`src/rtl/ofm_pack_pkg.sv`:
```
// rtl/ofm_pack_pkg.sv - shared defaults, derived widths and row entry type for the ofm row packer
package ofm_pack_pkg;

    // Width needed to hold a count from 0 to n inclusive.
    function automatic int cnt_width(input int n);
        return $clog2(n + 1);
    endfunction

    localparam int DATA_WIDTH_D    = 16;
    localparam int ROW_WORDS_D     = 8;
    localparam int FIFO_DEPTH_D    = 4;
    localparam int ROW_CNT_WIDTH_D = 16;

    localparam int WCNT_W = cnt_width(ROW_WORDS_D);
    localparam int PTR_W  = $clog2(FIFO_DEPTH_D);

    typedef struct packed {
        logic [ROW_WORDS_D*DATA_WIDTH_D-1:0] data;
        logic [ROW_CNT_WIDTH_D-1:0]          idx;
        logic [WCNT_W-1:0]                   words;
    } row_word_t;

endpackage

```
`src/rtl/ofm_row_packer_if.sv`:
```
// rtl/ofm_row_packer_if.sv - packed-row output handshake bundle (row_words present under OFM_PACK_FLUSH_EN)
interface ofm_row_packer_if
    import ofm_pack_pkg::*;
#(
    parameter int DATA_WIDTH    = DATA_WIDTH_D,
    parameter int ROW_WORDS     = ROW_WORDS_D,
    parameter int ROW_CNT_WIDTH = ROW_CNT_WIDTH_D
);
    logic [ROW_WORDS*DATA_WIDTH-1:0] row_data;
    logic [ROW_CNT_WIDTH-1:0]        row_idx;
    logic                            row_valid;
    logic                            row_ready;
`ifdef OFM_PACK_FLUSH_EN
    logic [cnt_width(ROW_WORDS)-1:0] row_words;

    modport master (output row_data, output row_idx, output row_valid, output row_words, input row_ready);
    modport slave  (input row_data, input row_idx, input row_valid, input row_words, output row_ready);
`else
    modport master (output row_data, output row_idx, output row_valid, input row_ready);
    modport slave  (input row_data, input row_idx, input row_valid, output row_ready);
`endif
endinterface

```
`src/rtl/ofm_row_packer_row_fifo.sv`:
```
// rtl/ofm_row_packer_row_fifo.sv - synchronous row FIFO with full/empty and occupancy threshold flag
module row_fifo
    import ofm_pack_pkg::*;
#(
    parameter int WIDTH    = 8,
    parameter int DEPTH    = 4,
    parameter int AF_LEVEL = 3
) (
    input  logic             clk1,
    input  logic             rst_n,
    input  logic             clear,
    input  logic             push,
    input  logic [WIDTH-1:0] push_data,
    input  logic             pop,
    output logic [WIDTH-1:0] pop_data,
    output logic             full,
    output logic             empty,
    output logic             almost_full
);
    localparam int P_W   = $clog2(DEPTH);
    localparam int CNT_W = cnt_width(DEPTH);

    logic [WIDTH-1:0] mem [DEPTH];
    logic [P_W-1:0]   wr_ptr;
    logic [P_W-1:0]   rd_ptr;
    logic [CNT_W-1:0] count;
    logic             pop_ok;
    logic             push_ok;

    // A pop on empty is ignored; a push on full only lands if a pop frees the slot.
    assign pop_ok      = pop && !empty;
    assign push_ok     = push && (!full || pop_ok);
    assign full        = (count == CNT_W'(DEPTH));
    assign empty       = (count == '0);
    assign almost_full = (count >= CNT_W'(AF_LEVEL));
    assign pop_data    = empty ? '0 : mem[rd_ptr];

    // Storage array; contents need no reset because the head is masked while empty.
    always_ff @(posedge clk1) begin
        if (push_ok && !clear) begin
            mem[wr_ptr] <= push_data;
        end
    end

    // Pointers and occupancy; power-of-two depth lets the pointers wrap naturally.
    always_ff @(posedge clk1 or negedge rst_n) begin
        if (!rst_n) begin
            wr_ptr <= '0;
            rd_ptr <= '0;
            count  <= '0;
        end else if (clear) begin
            wr_ptr <= '0;
            rd_ptr <= '0;
            count  <= '0;
        end else begin
            if (push_ok) wr_ptr <= wr_ptr + 1'b1;
            if (pop_ok)  rd_ptr <= rd_ptr + 1'b1;
            if (push_ok && !pop_ok)      count <= count + 1'b1;
            else if (pop_ok && !push_ok) count <= count - 1'b1;
        end
    end
endmodule

```
`src/rtl/ofm_row_packer.sv`:
```
// rtl/ofm_row_packer.sv - packs accelerator ofm words into rows and queues them downstream (OFM_PACK_FLUSH_EN adds partial-row flush)
module ofm_row_packer
    import ofm_pack_pkg::*;
#(
    parameter int DATA_WIDTH    = DATA_WIDTH_D,
    parameter int ROW_WORDS     = ROW_WORDS_D,
    parameter int FIFO_DEPTH    = FIFO_DEPTH_D,
    parameter int ROW_CNT_WIDTH = ROW_CNT_WIDTH_D
) (
    input  logic                  clk1,
    input  logic                  rst_n,
    input  logic                  clear,
    input  logic [DATA_WIDTH-1:0] ofm_in,
    input  logic                  valid_in,
`ifdef OFM_PACK_FLUSH_EN
    input  logic                  flush,
`endif
    output logic                  almost_full,
    output logic                  overflow,
    ofm_row_packer_if.master      row_if
);
    localparam int WC_W   = cnt_width(ROW_WORDS);
    localparam int SLOT_W = $clog2(ROW_WORDS);
    localparam int ROW_W  = ROW_WORDS * DATA_WIDTH;
`ifdef OFM_PACK_FLUSH_EN
    localparam int ENTRY_W = ROW_W + ROW_CNT_WIDTH + WC_W;
`else
    localparam int ENTRY_W = ROW_W + ROW_CNT_WIDTH;
`endif

    logic [WC_W-1:0]                       word_cnt;
    logic [SLOT_W-1:0]                     wr_slot;
    logic [ROW_WORDS-1:0][DATA_WIDTH-1:0]  slots;
    logic [ROW_WORDS-1:0][DATA_WIDTH-1:0]  row_vec;
    logic [ROW_CNT_WIDTH-1:0]              row_cnt;
    logic                                  last_word;
    logic                                  row_push;
    logic                                  pop_ok;
    logic                                  fifo_full;
    logic                                  fifo_empty;
    logic [ENTRY_W-1:0]                    push_entry;
    logic [ENTRY_W-1:0]                    head_entry;

    assign wr_slot   = word_cnt[SLOT_W-1:0];
    assign last_word = valid_in && (word_cnt == WC_W'(ROW_WORDS - 1));
    assign pop_ok    = row_if.row_valid && row_if.row_ready;

`ifdef OFM_PACK_FLUSH_EN
    logic [WC_W-1:0] push_words;
    assign push_words = word_cnt + WC_W'(valid_in);
    // Flush on an empty assembler with no incoming word has nothing to push.
    assign row_push   = last_word || (flush && ((word_cnt != '0) || valid_in));
    assign push_entry = {row_vec, row_cnt, push_words};
    assign {row_if.row_data, row_if.row_idx, row_if.row_words} = head_entry;
`else
    assign row_push   = last_word;
    assign push_entry = {row_vec, row_cnt};
    assign {row_if.row_data, row_if.row_idx} = head_entry;
`endif

    assign row_if.row_valid = !fifo_empty;

    // Row image being pushed: held slots plus the word arriving this cycle.
    always_comb begin
        row_vec = slots;
        if (valid_in) begin
            row_vec[wr_slot] = ofm_in;
        end
    end

    // Assembly slots, word count, row sequence counter and sticky drop flag.
    always_ff @(posedge clk1 or negedge rst_n) begin
        if (!rst_n) begin
            word_cnt <= '0;
            slots    <= '0;
            row_cnt  <= '0;
            overflow <= 1'b0;
        end else if (clear) begin
            word_cnt <= '0;
            slots    <= '0;
            row_cnt  <= '0;
            overflow <= 1'b0;
        end else begin
            if (row_push) begin
                // Slots are zeroed so a later partial row has clean unfilled words.
                word_cnt <= '0;
                slots    <= '0;
                row_cnt  <= row_cnt + 1'b1;
                if (fifo_full && !pop_ok) overflow <= 1'b1;
            end else if (valid_in) begin
                slots[wr_slot] <= ofm_in;
                word_cnt       <= word_cnt + 1'b1;
            end
        end
    end

    row_fifo #(
        .WIDTH    (ENTRY_W),
        .DEPTH    (FIFO_DEPTH),
        .AF_LEVEL (FIFO_DEPTH - 1)
    ) u_row_fifo (
        .clk1        (clk1),
        .rst_n       (rst_n),
        .clear       (clear),
        .push        (row_push),
        .push_data   (push_entry),
        .pop         (row_if.row_ready),
        .pop_data    (head_entry),
        .full        (fifo_full),
        .empty       (fifo_empty),
        .almost_full (almost_full)
    );
endmodule

```
`src/flat_wrapper.sv`:
```
// flat-port wrapper written by rule: the top's interface ports become plain ports
module ofm_row_packer_flat import ofm_pack_pkg::*;
#(
    parameter int DATA_WIDTH    = DATA_WIDTH_D,
    parameter int ROW_WORDS     = ROW_WORDS_D,
    parameter int FIFO_DEPTH    = FIFO_DEPTH_D,
    parameter int ROW_CNT_WIDTH = ROW_CNT_WIDTH_D
)
  (clk1, rst_n, clear, ofm_in, valid_in, almost_full, overflow, row_if_row_data, row_if_row_idx, row_if_row_valid, row_if_row_ready);
  ofm_row_packer_if #(.DATA_WIDTH(DATA_WIDTH), .ROW_WORDS(ROW_WORDS), .ROW_CNT_WIDTH(ROW_CNT_WIDTH)) row_if_i ();
  input  logic clk1;
  input  logic rst_n;
  input  logic clear;
  input  logic [DATA_WIDTH-1:0] ofm_in;
  input  logic valid_in;
  output logic almost_full;
  output logic overflow;
  output wire logic [$bits(row_if_i.row_data)-1:0] row_if_row_data;
  output wire logic [$bits(row_if_i.row_idx)-1:0] row_if_row_idx;
  output wire logic [$bits(row_if_i.row_valid)-1:0] row_if_row_valid;
  input wire logic [$bits(row_if_i.row_ready)-1:0] row_if_row_ready;
  assign row_if_row_data = row_if_i.row_data;
  assign row_if_row_idx = row_if_i.row_idx;
  assign row_if_row_valid = row_if_i.row_valid;
  assign row_if_i.row_ready = row_if_row_ready;
  ofm_row_packer #(.DATA_WIDTH(DATA_WIDTH), .ROW_WORDS(ROW_WORDS), .FIFO_DEPTH(FIFO_DEPTH), .ROW_CNT_WIDTH(ROW_CNT_WIDTH)) u_core (.clk1(clk1), .rst_n(rst_n), .clear(clear), .ofm_in(ofm_in), .valid_in(valid_in), .almost_full(almost_full), .overflow(overflow), .row_if(row_if_i));
endmodule
```
`config.mk`:
```
export PLATFORM = ihp-sg13g2
export DESIGN_NAME = ofm_row_packer_flat
export DESIGN_NICKNAME = d
export VERILOG_FILES = /design/src/rtl/ofm_pack_pkg.sv /design/src/rtl/ofm_row_packer_if.sv /design/src/rtl/ofm_row_packer_row_fifo.sv /design/src/rtl/ofm_row_packer.sv /design/src/flat_wrapper.sv
export SDC_FILE = /design/constraint.sdc
export NUM_CORES = 1
export LEC_CHECK = 0
export ABC_CLOCK_PERIOD_IN_PS = 2700
export BUFFER_PORTS_ARGS = -buffer_cell sg13g2_buf_2
export CELL_PAD_IN_SITES_DETAIL_PLACEMENT = 1
export CELL_PAD_IN_SITES_GLOBAL_PLACEMENT = 2
export CORE_MARGIN = 35
export CORE_UTILIZATION = 51
export CTS_CLUSTER_DIAMETER = 40
export CTS_CLUSTER_SIZE = 5
export DETAILED_ROUTE_END_ITERATION = 8
export MAX_ROUTING_LAYER = Metal4
export PLACE_DENSITY_LB_ADDON = 0.1
export SYNTH_ARGS = -nofsm -noshare
export SYNTH_HDL_FRONTEND = slang
export SYNTH_HIERARCHICAL = 1
export SYNTH_SLANG_ARGS = --single-unit
```
`constraint.sdc`:
```
create_clock -name clk1 -period 2.7 [get_ports clk1]
set_input_delay 0.27 -clock clk1 [delete_from_list [all_inputs] [get_ports clk1]]
set_output_delay 0.27 -clock clk1 [all_outputs]
set_load 0.005 [all_outputs]
```
After elaboration in Yosys (flattened, before gate mapping)
Memories as Yosys holds them, arrays and structs flattened.
Cells that the tools add are included.

storage, ports and cells
  bits in writable memories = 576
  bits of input ports = 21
  register bits = 156
  logic and storage cells = 72
  memories kept = 1
  output and inout port bits = 147

cells by class
  order comparisons = 3
  eq/ne operators = 2
  add/sub/neg operators = 6
  multiplexer cells = 24
  reductions and logical operators = 22

memory list
  name                   words  bits a word  read ports  clocked after Yosys merged registers in  wr ports  RTL line                       text
  u_core.u_row_fifo.mem  4      144          1           0                                        1         ofm_row_packer_row_fifo.sv:23  logic [WIDTH-1:0] mem [DEPTH];

operators with widths
  kind                                                               number
  2-to-1 mux 128 bit                                                 3
  2-to-1 mux 144 bit                                                 1
  bitwise mux 128 bit                                                1
  demux 16 bit (select 3 bit)                                        1
  2-to-1 mux 16 bit                                                  3
  adder 16 x 1 -> 16 bit, second input constant                      1
  2-to-1 mux 4 bit                                                   3
  2-to-1 mux 3 bit                                                   3
  logical AND 1 bit                                                  8
  2-to-1 mux 2 bit                                                   4
  nonzero test 2 bit                                                 4
  nonzero test 3 bit                                                 2
  logical NOT 1 bit                                                  5
  2-to-1 mux 1 bit                                                   5
  adder 2 x 1 -> 2 bit, second input constant                        2
  adder 4 x 1 -> 4 bit, second input constant                        1
  equality test 4 x 3 -> 1 bit, second input constant                1
  less-than comparator 3 x 4 -> 1 bit, second input constant         1
  adder 3 x 1 -> 3 bit, second input constant                        1
  equality test 3 bit, second input constant                         1
  greater-or-equal comparator 3 x 1 -> 1 bit, second input constant  1
  greater-or-equal comparator 3 x 2 -> 1 bit, second input constant  1
  logical NOT 3 bit                                                  1
  subtractor 3 x 1 -> 3 bit, second input constant                   1
  other kinds (2)                                                    2

Logic depth before layout (Yosys ltp)
Gate-level depths: netlist of run 1.

  depth after elaboration = 10
  mapped depth = 10
  mapped depth without buffers = 6

Hierarchy
The synthesis of run 1 kept the hierarchy.

by module, submodules not included
  module          sequential area each (µm²)  cells each  instances  area an instance (µm²)
  row_fifo        28560.5                     1622        1          48350.1
  ofm_row_packer  7299.3                      560         1          12582.9

Least setup slack after synthesis of run 1
No wires, ideal clock.

  path type = input-to-reg
  from = input port valid_in
  to = memory u_core/u_row_fifo/mem[1][14] (netlist bit)
  setup time = 0.122 ns
  cell stages on the path = 10
  setup slack = 1.111 ns
  arrival time = 1.467 ns
  cell sequence = buf_8 > nand4_1 > nor2_1 > buf_2 > nand2b_1 > nor4_1 > buf_2 > buf_8 > buf_8 > mux2_1

between the ends
  cells in the longest elaborated chain, start to end = 5

ends and longest elaborated chain
  item                                    RTL line                       text
  from (decl)                             flat_wrapper.sv:15             input logic valid_in;
  logical AND 1 bit                       ofm_row_packer.sv:45           assign last_word = valid_in && (word_cnt == WC_W'(ROW_WORDS - 1));
  net u_core.last_word                    ofm_row_packer.sv:36           logic last_word;
  logical AND 1 bit                       ofm_row_packer_row_fifo.sv:32  assign push_ok = push && (!full || pop_ok);
  logical AND 1 bit                       ofm_row_packer_row_fifo.sv:40  if (push_ok && !clear) begin
  2-to-1 mux 1 bit                        ofm_row_packer_row_fifo.sv:40
  2-to-1 mux 1 bit (implied by the code)  ofm_row_packer_row_fifo.sv:41  mem[wr_ptr] <= push_data;
  to (decl)                               ofm_row_packer_row_fifo.sv:23

The timed path passes the listed nets, and every way through them passes these cells.

Worst setup path in the final report of run 1
  from = register u_core.word_cnt[2]
  to = memory u_core/u_row_fifo/mem[0][73] (netlist bit)

between the ends
  cells in the longest elaborated chain, start to end = 6

ends and longest elaborated chain
  item                                    RTL line                       text
  from (decl)                             ofm_row_packer.sv:31           logic [WC_W-1:0] word_cnt;
  from (signal assigned)                  ofm_row_packer.sv:92           word_cnt <= word_cnt + 1'b1;
  equality test 4 x 3 -> 1 bit            ofm_row_packer.sv:45
  logical AND 1 bit                       ofm_row_packer.sv:45
  net u_core.last_word                    ofm_row_packer.sv:36
  logical AND 1 bit                       ofm_row_packer_row_fifo.sv:32
  logical AND 1 bit                       ofm_row_packer_row_fifo.sv:40
  2-to-1 mux 1 bit                        ofm_row_packer_row_fifo.sv:40
  2-to-1 mux 1 bit (implied by the code)  ofm_row_packer_row_fifo.sv:41

The timed path passes the listed nets, and every way through them passes these cells.

==> out/metrics.csv, run 1 <==
stage,metric,value,unit
yosys,largest area contributor in the netlist,dfrbpq_1,
floorplanning,Starting Density,0.518,
placement,Place WS,0.193,ns
sta,slew margin rel.,0.678,
global_routing,GR peak layer,Metal2,
yosys,Mean Syn Cell Area,27.9,sq um
detailed_routing,vias after detailed routing,19400,
yosys,synth top area cells,"dfrbpq_1 59%, mux2_1 20%, mux4_1 9.0%",
global_routing,GRT Metal4 Usage,0,
yosys,largest family of logic cells by synthesized area,multiplexers,
cts,clock tree from TritonCTS,built,
detailed_routing,DRT Pass-1 Iters,4,
cts,Clock Sinks,732,
global_routing,grt Metal3 use,0.150,
sta,Worst-Margin Slew,0.807,ns
setup_path,R2R depth,8,
cts,root buffer cell,buf_16,
power,PD cells,414,mW/mm^2
final_layout,final net count,3266,
power,part of the power in the clock network,0.521,
yosys,yosys warns,5,
setup_path,CP arrival,2.57,ns
global_routing,largest net degree at the start of global routing,17,
power,peak supply drop,0.00786,V
power,Int Pwr,26.9,mW
setup_path,Worst Path Required,2.98,ns
final_layout,layout cell share with drive strength beyond 1,0.151,
yosys,simple-gate portion of the synthesized area,0.0559,
yosys,Synth Register Bits,732,
setup_path,CP Launch Type,register,
floorplanning,FP Rows,90,
setup_path,reg-to-reg setup timing slack,0.40,ns
final_layout,"commonest non-fill, non-tap cell in the layout",dfrbpq_1,
yosys,ys flop type,dfrbpq_1,
sta,"Setup violations, final",0,
hold_path,Hold Crit Start,clear,
cts,CTS Buf Count,215,
hold_path,hold path depth,2,
floorplanning,Core Area,0.118,sq mm
global_routing,GR Layer Usage Metal2,0.224,
yosys,mux share of post-synthesis cell area,0.303,
cts,clock latency at the later pin of the worst-skew pair,0.41,ns
final_layout,n_diodes,0,
yosys,XOR/XNOR Fraction of Synth Area,0.00286,
setup_path,Reg-to-Reg End,u_core/u_row_fifo/mem[0][73]$_DFFE_PP_,
power,Sw Ratio,0.151,
floorplanning,Die H,416,microns
power,Flop pwr share,0.465,
final_layout,Area Overhead vs Synth,25.7,%
global_routing,first-pass GRT wire length,184000,microns
floorplanning,num ports,168,
global_routing,initial antenna violation count,0,
yosys,Synth cell types,34,
flow_run,Max-Cap Viols,0,
power,Total Power,31.7,mW
setup_path,CP max FO,8,
cts,clock tree buffer depth,4,
yosys,post-synthesis compound-gate area fraction,0.00283,
sta,max-fanout violation count,1,
detailed_routing,Vias/cell,5.85,
placement,I/O Buffers,167,
setup_path,Crit Path Category,reg2reg,
sta,final critical-path share of the clock period,0.850,
floorplanning,Tap Cells,0,
detailed_routing,Starting DRT DRC Count,738,
yosys,Post-Synthesis Cells,2182,
sta,Final min period,2.30,ns
cts,number of H-tree levels,5,
floorplanning,Die X,416,microns
global_routing,gr usage total,0.127,
sta,RSZ-0062 raised after global routing,no,
hold_path,Hold Path Class,in2reg,
sta,skew final,0.0148,ns
sta,Peak Freq,0.436,GHz
detailed_routing,average wire per standard cell,37.1,microns
placement,DP HPWL,88400,microns
setup_path,Worst setup EP type,register,
hold_path,Worst Hold Path EP,u_core/word_cnt[1]$_DFFE_PN0P_,
floorplanning,die area,0.173,sq mm
power,P_sw,4.79,mW
detailed_routing,Metal3 WL post-DR,54800,microns
cts,post-CTS setup buffers,0,
status,failing checks,fanout limit,
sta,final setup margin,0.404,ns
global_routing,vias in the first global route,22600,
detailed_routing,detailed-route wire length,123000,microns
sta,Slew Limit Fails,0,
yosys,post-synthesis cell area,0.0609,sq mm
detailed_routing,drt drc,0,
yosys,post-synth top area share,0.589,
cts,clock slew at reported path FFs,0.02,ns
detailed_routing,Metal4 WL,909,microns
setup_path,worst r2r src,u_core/word_cnt[2]$_DFFE_PN0P_,
power,combinational power share,0.013,
sta,"Hold Violations, Final",0,
global_routing,GRT overflow,0,
sta,Setup TNS,0,ns
status,status,finished with violations,
detailed_routing,Metal2 WL,67000,microns
placement,GPL Wtd Cong,0.616,
cts,post-CTS sizing,0,
detailed_routing,ANT nets after route,0,
cts,# hold bufs at CTS,0,
yosys,sequential area share after synthesis,0.589,
power,Leak,2900,nW
final_layout,most frequent cells in the layout,"732 x dfrbpq_1, 683 x mux2_1, 576 x tiehi",
[power by group through the flow]
stage | Combinational [mW] | Clock, mW | Sequential, mW
global placement | 0.391 | 0 | 14.9
finish | 0.420 | 16.5 | 14.8
floorplan | 0.271 | 0 | 14.9
CTS | 0.405 | 16.6 | 14.8
detailed placement | 0.401 | 0 | 14.9
global route | 0.475 | 17.1 | 14.8
[stage by stage]
step | hold slack [ns] | utilization | std cells | area (sq um)
finish | 0.0930 | 0.651 | 3310 | 76600
global route | 0.0519 | 0.651 | 3310 | 76600
CTS | 0.0527 | 0.651 | 3310 | 76600
detailed placement | 0.290 | 0.562 | 3028 | 66100
global placement | 0.278 | 0.562 | 3028 | 66100
floorplan | 0.269 | - | 2757 | 65100
[critical path, stage by stage (launching register included)]
cell and delay [ns]:
dfrbpq_1 0.24, nand4_1 0.14, buf_1 0.13, nor2_1 0.17, nand2b_1 0.13, nor4_2 0.64
buf_4 0.34, buf_2 0.18, mux2_1 0.20
[Yosys cell counts, types with 6 or more instances]
master	instances
mux2_2	29
mux4_1	144
mux2_1	683
inv_1	12
nand3_1	8
nor2b_1	284
nor2_1	27
nand2_1	11
nand4_1	6
buf_4	13
dfrbpq_1	732
a21oi_1	9
buf_2	33
buf_1	54
xnor2_1	11
and4_1	6
nor3_1	7
buf_8	81
[final cells by class]
type | count | area, sq um
clock buffers | 226 | 10100
multi-input cells | 1256 | 22200
repair buffers | 452 | 3780
inverters | 12 | 65.3
clock inverters | 56 | 354
fillers | 6083 | 41000
tie cells | 576 | 4180
flip-flops and latches | 732 | 35900
[sequential cells by signal (all words and copies together) (netlist names)]
| register | cells |
|---|---|
| u_core/u_row_fifo/count | 3 |
| u_core/slots | 128 |
| u_core/u_row_fifo/rd_ptr | 2 |
| u_core/row_cnt | 16 |
| u_core/u_row_fifo/mem | 576 |
| u_core/word_cnt | 4 |
| u_core/u_row_fifo/wr_ptr | 2 |
| u_core/overflow | 1 |
[metal layers]
metal | part of all wire | vias to the layer above
Metal4 | 0.0074 | 0
Metal1 | - | 10200
Metal3 | 0.45 | 96
Metal2 | 0.55 | 9072
Metal5 | 0 | -
[worst max path at each step]
stage | from | endpoint | slack, ns | cells past startpoint
after floorplan | valid_in | u_core/u_row_fifo/mem[1][14]$_DFFE_PP_ | 1.11 | 10
after global placement | valid_in | u_core/u_row_fifo/mem[0][64]$_DFFE_PP_ | 0.31 | 9
after detailed placement | valid_in | u_core/u_row_fifo/mem[0][73]$_DFFE_PP_ | 0.19 | 9
after CTS | u_core/word_cnt[2]$_DFFE_PN0P_ | u_core/u_row_fifo/mem[0][110]$_DFFE_PP_ | 0.33 | 8
after global routing | u_core/word_cnt[2]$_DFFE_PN0P_ | u_core/u_row_fifo/mem[0][98]$_DFFE_PP_ | 0.14 | 8
final | u_core/word_cnt[2]$_DFFE_PN0P_ | u_core/u_row_fifo/mem[0][73]$_DFFE_PP_ | 0.40 | 8
[logic make-up (layout without fill, tap and decap cells)]
logic type	after synthesis	count (layout)
other cells	1	576
buf+inv	193	746
xor+xnor	12	12
mux	856	856
simple gates	371	371
flops	732	732
compound gates	17	17
Power figures use the tool's default switching activity.
==> run 2, diff against run 1 <==
--- a/config.mk
+++ b/config.mk
@@ -9,8 +9,7 @@
 export BUFFER_PORTS_ARGS = -buffer_cell sg13g2_buf_2
 export CELL_PAD_IN_SITES_DETAIL_PLACEMENT = 1
 export CELL_PAD_IN_SITES_GLOBAL_PLACEMENT = 2
-export CORE_MARGIN = 35
-export CORE_UTILIZATION = 51
+export CORE_UTILIZATION = 45
 export CTS_CLUSTER_DIAMETER = 40
 export CTS_CLUSTER_SIZE = 5
 export DETAILED_ROUTE_END_ITERATION = 8
==> run 2 against run 1 <==
The flow still finishes with violations (fanout limit). Critical path type unchanged. Die area down 6.0%. Clock skew is essentially flat. Global-route usage grew 0.44 points. Critical endpoint is now u_core/u_row_fifo/mem[1][94]$_DFFE_PP_. Register-to-register slack improved by 0.04 ns. Hold slack gained 0.061 ns.
==> out/metrics.csv, run 2 (synthesis gave the netlist of run 1 again) <==
stage,metric,value,unit
global_routing,GRT Metal4 Usage,0,
setup_path,Worst Path Required,2.97,ns
final_layout,most frequent cells in the layout,"732 x dfrbpq_1, 683 x mux2_1, 576 x tiehi",
sta,"Setup violations, final",0,
floorplanning,FP Rows,96,
floorplanning,die area,0.162,sq mm
flow_run,Max-Cap Viols,0,
setup_path,CP arrival,2.52,ns
sta,skew final,0.0143,ns
status,status,finished with violations,
global_routing,GR Layer Usage Metal2,0.225,
power,Int Pwr,27.6,mW
detailed_routing,ANT nets after route,0,
floorplanning,Starting Density,0.457,
sta,"Hold Violations, Final",0,
cts,clock slew at reported path FFs,0.02,ns
cts,post-CTS sizing,0,
sta,final critical-path share of the clock period,0.834,
global_routing,GR peak layer,Metal2,
detailed_routing,average wire per standard cell,35.8,microns
setup_path,CP max FO,7,
global_routing,GRT overflow,0,
cts,Clock Sinks,732,
detailed_routing,Starting DRT DRC Count,615,
detailed_routing,Vias/cell,5.80,
cts,post-CTS setup buffers,0,
setup_path,CP Launch Type,register,
power,Leak,3880,nW
floorplanning,Die H,403,microns
final_layout,Top reg by flops,u_core/u_row_fifo/mem,
global_routing,vias in the first global route,22400,
cts,clock tree buffer depth,4,
power,PD cells,423,mW/mm^2
placement,I/O Buffers,167,
final_layout,"commonest non-fill, non-tap cell in the layout",dfrbpq_1,
power,peak supply drop,0.00668,V
sta,Worst-Margin Slew,0.666,ns
detailed_routing,drt drc,0,
final_layout,Area Overhead vs Synth,26.7,%
hold_path,Hold Path Class,in2reg,
power,Sw Ratio,0.153,
cts,CTS Buf Count,221,
final_layout,n_diodes,0,
power,Total Power,32.6,mW
placement,GPL Wtd Cong,0.592,
placement,DP HPWL,85500,microns
global_routing,largest net degree at the start of global routing,17,
floorplanning,Tap Cells,0,
power,P_sw,4.98,mW
floorplanning,Die X,403,microns
status,failing checks,fanout limit,
cts,number of H-tree levels,5,
floorplanning,Core Area,0.133,sq mm
global_routing,gr usage total,0.131,
cts,clock latency at the later pin of the worst-skew pair,0.41,ns
final_layout,max reg flops,576,
global_routing,initial antenna violation count,0,
setup_path,Worst setup EP type,register,
setup_path,worst r2r src,u_core/word_cnt[2]$_DFFE_PN0P_,
hold_path,Hold Crit Start,valid_in,
setup_path,Setup crit start,u_core/word_cnt[2]$_DFFE_PN0P_,
global_routing,first-pass GRT wire length,178000,microns
detailed_routing,DRT Pass-1 Iters,4,
final_layout,final net count,3267,
global_routing,grt Metal3 use,0.161,
detailed_routing,vias after detailed routing,19400,
sta,Peak Freq,0.444,GHz
cts,clock tree from TritonCTS,built,
setup_path,Crit Path Category,reg2reg,
detailed_routing,detailed-route wire length,120000,microns
power,part of the power in the clock network,0.534,
cts,root buffer cell,buf_16,
sta,max-fanout violation count,1,
floorplanning,num ports,168,
final_layout,Final Core Density,0.579,
power,Flop pwr share,0.453,
sta,Setup TNS,0,ns
power,combinational power share,0.013,
final_layout,layout cell share with drive strength beyond 1,0.156,
cts,# hold bufs at CTS,0,
final_layout,Regs by FF count,"u_core/u_row_fifo/mem: 576 flops, u_core/slots: 128 flops, u_core/row_cnt: 16 flops",
sta,slew margin rel.,0.735,
sta,Slew Limit Fails,0,
final_layout,Fillers,7285,
sta,Final min period,2.25,ns
sta,RSZ-0062 raised after global routing,no,
run 2: cell types whose count changed in the layout (fill, tap and decap cells not counted), sizes merged:
| cell | before | now |
|---|---|---|
| buf | 678 | 686 |
| inv | 68 | 87 |
run 2: final timing paths:
kind                                                          end  slack [ns]  cells after the start
max                        u_core/u_row_fifo/mem[1][94]$_DFFE_PP_        0.45                      9
min                                u_core/word_cnt[0]$_DFFE_PN0P_        0.15                      3
max reg2reg                u_core/u_row_fifo/mem[1][94]$_DFFE_PP_        0.45                      9
min reg2reg                u_core/u_row_fifo/mem[3][58]$_DFFE_PP_        0.31                      1
max in group asynchronous              u_core/slots[50]$_DFF_PN0_        1.76                      4
min in group asynchronous          u_core/word_cnt[3]$_DFFE_PN0P_        0.17                      1
run 2: routing by layer:
layer	wire, microns	share of wire
Metal4	645	0.0054
Metal5	0	0
Metal3	55200	0.46
Metal2	63700	0.53
run 2: critical path, cell delays in order (launching register included):
cell and delay [ns]:
dfrbpq_1 0.24, nand4_1 0.16, buf_1 0.14, nor2_1 0.19
nand2b_1 0.13, nor4_1 0.38, buf_8 0.20, buf_2 0.18
buf_1 0.27, mux2_1 0.22
run 2: power groups by stage:
stage	registers (mW)	clock network (mW)	logic (mW)
2_1_floorplan	14.9	0	0.271
5_1_grt	14.8	18.1	0.474
6_report	14.8	17.4	0.421
3_3_place_gp	14.9	0	0.403
3_5_place_dp	14.9	0	0.409
4_1_cts	14.8	17.6	0.411
run 2: cell type report:
cell class	instances	area [sq um]	share of cell area
sequential	732	35900	0.464
multi-input combinational	1256	22200	0.288
clock buffer	239	10700	0.139
tie	576	4180	0.0541
timing repair buffer	447	3710	0.0480
clock inverter	75	472	0.00611
inverter	12	65.3	0.000846
run 2: stage by stage:
| stage | setup WS (ns) | hold WS [ns] | instances | instance area, sq um |
|---|---|---|---|---|
| final | 0.448 | 0.154 | 3337 | 77200 |
| after global routing | 0.275 | 0.119 | 3337 | 77200 |
| after CTS | 0.377 | 0.111 | 3337 | 77200 |
| after detailed placement | 0.271 | 0.309 | 3023 | 66000 |
| after global placement | 0.351 | 0.308 | 3023 | 66000 |
| after floorplan | 1.11 | 0.269 | 2757 | 65100 |
==> run 3, diff against run 2 <==
--- a/config.mk
+++ b/config.mk
@@ -5,7 +5,7 @@
 export SDC_FILE = /design/constraint.sdc
 export NUM_CORES = 1
 export LEC_CHECK = 0
-export ABC_CLOCK_PERIOD_IN_PS = 2700
+export ABC_CLOCK_PERIOD_IN_PS = 2100
 export BUFFER_PORTS_ARGS = -buffer_cell sg13g2_buf_2
 export CELL_PAD_IN_SITES_DETAIL_PLACEMENT = 1
 export CELL_PAD_IN_SITES_GLOBAL_PLACEMENT = 2
==> constraint.sdc (replaced) <==
create_clock -name clk1 -period 2.1 [get_ports clk1]
set_input_delay 0.21 -clock clk1 [delete_from_list [all_inputs] [get_ports clk1]]
set_output_delay 0.21 -clock clk1 [all_outputs]
set_load 0.005 [all_outputs]
==> run 3 against run 2 <==
Flip-flop and latch count stayed put. Worst setup slack worse by 0.30 ns. The run still ends with fanout limit unresolved. Critical endpoint is now row_if_row_data[2]. Via count increased by 0.11%. Sequential share of layout area fell by 0.40 points. Non-clock buffer count is 10 higher. Global-route usage up 0.27 points.
==> out/metrics.csv, run 3 (synthesis gave the netlist of run 1 again) <==
stage,metric,value,unit
sta,max-fanout violation count,1,
setup_path,Worst Path Required,1.89,ns
sta,"Hold Violations, Final",0,
global_routing,vias in the first global route,22600,
sta,slew margin rel.,0.827,
setup_path,critical path cell sequence,buf_8 -> buf_8 -> buf_1 -> mux4_1 -> nor2b_1 -> buf_2,
power,PD cells,540,mW/mm^2
detailed_routing,Metal4 WL,462,microns
setup_path,CP max FO,8,
setup_path,CP bufs+invs,4,
floorplanning,Core Area,0.133,sq mm
setup_path,Crit Path Category,reg2out,
cts,clock tree from TritonCTS,built,
sta,Final min period,1.95,ns
global_routing,first-pass GRT wire length,182000,microns
global_routing,initial antenna violation count,0,
final_layout,non-filler instance count after layout,3348,
sta,Peak Freq,0.513,GHz
cts,clock slew at reported path FFs,0.02,ns
final_layout,final net count,3277,
detailed_routing,detailed-route wire length,121000,microns
final_layout,Area Overhead vs Synth,27.8,%
cts,clock latency at the later pin of the worst-skew pair,0.41,ns
floorplanning,Die H,403,microns
floorplanning,die area,0.162,sq mm
status,failing checks,fanout limit,
sta,skew final,0.0168,ns
setup_path,"CP delay by family, top",buffers and inverters,
floorplanning,num ports,168,
final_layout,Regs by FF count,"u_core/u_row_fifo/mem: 576 flops, u_core/slots: 128 flops, u_core/row_cnt: 16 flops",
setup_path,CP Launch Type,register,
final_layout,Top reg by flops,u_core/u_row_fifo/mem,
final_layout,Fillers,7299,
sta,final critical-path share of the clock period,0.929,
cts,number of H-tree levels,5,
final_layout,"commonest non-fill, non-tap cell in the layout",dfrbpq_1,
status,status,finished with violations,
power,peak supply drop,0.00974,V
cts,clock tree buffer depth,4,
final_layout,layout cell share with drive strength beyond 1,0.180,
setup_path,Worst setup EP type,primary output,
power,Total Power,42.0,mW
detailed_routing,average wire per standard cell,36.2,microns
power,Leak,3850,nW
sta,RSZ-0062 raised after global routing,no,
cts,post-CTS setup buffers,0,
floorplanning,Starting Density,0.457,
detailed_routing,DRT Pass-1 Iters,4,
global_routing,largest net degree at the start of global routing,17,
detailed_routing,Starting DRT DRC Count,614,
sta,Slew Limit Fails,0,
final_layout,n_diodes,0,
setup_path,CP dominant cell by count,buf_8,
final_layout,max reg flops,576,
final_layout,most frequent cells in the layout,"731 x dfrbpq_1, 683 x mux2_1, 576 x tiehi",
floorplanning,Die X,403,microns
setup_path,CP max-delay cell,mux4_1,
detailed_routing,Max Used Layer,Metal4,
floorplanning,Tap Cells,0,
setup_path,CP arrival,1.74,ns
sta,"Setup violations, final",0,
sta,Worst-Margin Slew,0.435,ns
detailed_routing,Metal3 WL post-DR,57000,microns
placement,GPL Wtd Cong,0.592,
global_routing,gr usage total,0.134,
setup_path,CP max stage delay,0.36,ns
placement,placed cells,3031,
placement,DP HPWL,87300,microns
detailed_routing,Metal2 WL,63600,microns
sta,Setup TNS,0,ns
cts,Clock Sinks,732,
cts,CTS Buf Count,221,
hold_path,Hold Path Class,in2reg,
floorplanning,FP Rows,96,
placement,I/O Buffers,167,
detailed_routing,drt drc,0,
global_routing,GRT overflow,0,
cts,root buffer cell,buf_16,
detailed_routing,ANT nets after route,0,
detailed_routing,vias after detailed routing,19400,
detailed_routing,Vias/cell,5.79,
flow_run,Max-Cap Viols,0,
-- run 3: metrics by stage --
step                      setup WS, ns   util  instance area (sq um)  hold WS [ns]
final                            0.149  0.584                  77900        0.0974
after detailed placement         0.285  0.499                  66600         0.282
after global routing           0.00323  0.584                  77900        0.0486
after global placement           0.244  0.499                  66600         0.274
after floorplan                  0.571      -                  65100         0.269
after CTS                      0.00384  0.584                  77900        0.0360
-- run 3: where the power goes --
part	internal [mW]	switching, mW
clock network	16.5	5.96
registers	19.0	0.0117
logic	0.146	0.410
-- run 3: worst register-to-register path, stage delays in order (launching register included) --
cell      delay, ns
dfrbpq_1       0.22
buf_1          0.15
and4_2         0.34
a21o_1         0.36
buf_1          0.24
nand4_1        0.18
mux2_1         0.17
-- run 3: final timing paths --
path	from	cells past startpoint	slack [ns]	to
max in group asynchronous	rst_n	4	1.27	u_core/slots[43]$_DFF_PN0_
worst max-delay path	u_core/u_row_fifo/rd_ptr[0]$_DFFE_PN0P_	6	0.15	row_if_row_data[2]
min in group asynchronous	rst_n	2	0.22	u_core/slots[78]$_DFF_PN0_
worst max register to register	u_core/word_cnt[0]$_DFFE_PN0P_	6	0.33	u_core/row_cnt[6]$_DFFE_PN0P_
worst min-delay path	row_if_row_ready	4	0.1	u_core/overflow$_DFFE_PN0P_
worst min register to register	u_core/overflow$_DFFE_PN0P_	2	0.28	u_core/overflow$_DFFE_PN0P_
-- run 3: layout make-up --
type | count | area [sq um] | area share
clock buffers | 242 | 10800 | 0.138
tie cells | 576 | 4180 | 0.0537
inverters | 12 | 65.3 | 0.000839
flip-flops and latches | 732 | 35900 | 0.460
multi-input cells | 1256 | 22200 | 0.285
clock inverters | 73 | 448 | 0.00575
repair buffers | 457 | 4330 | 0.0556
-- run 3: timing repair --
action,4_1_cts,5_1_grt
setup endpoints to repair,0,29
endpoints found under the hold margin,3,0
gates resized for setup,0,2
hold buffers,2,0
-- run 3: layer usage --
| metal | global-route usage | vias to the layer above |
|---|---|---|
| Metal1 | - | 10300 |
| Metal2 | 0.226 | 9042 |
| Metal3 | 0.167 | 76 |
| Metal4 | 0.000309 | 0 |
| Metal5 | - | - |
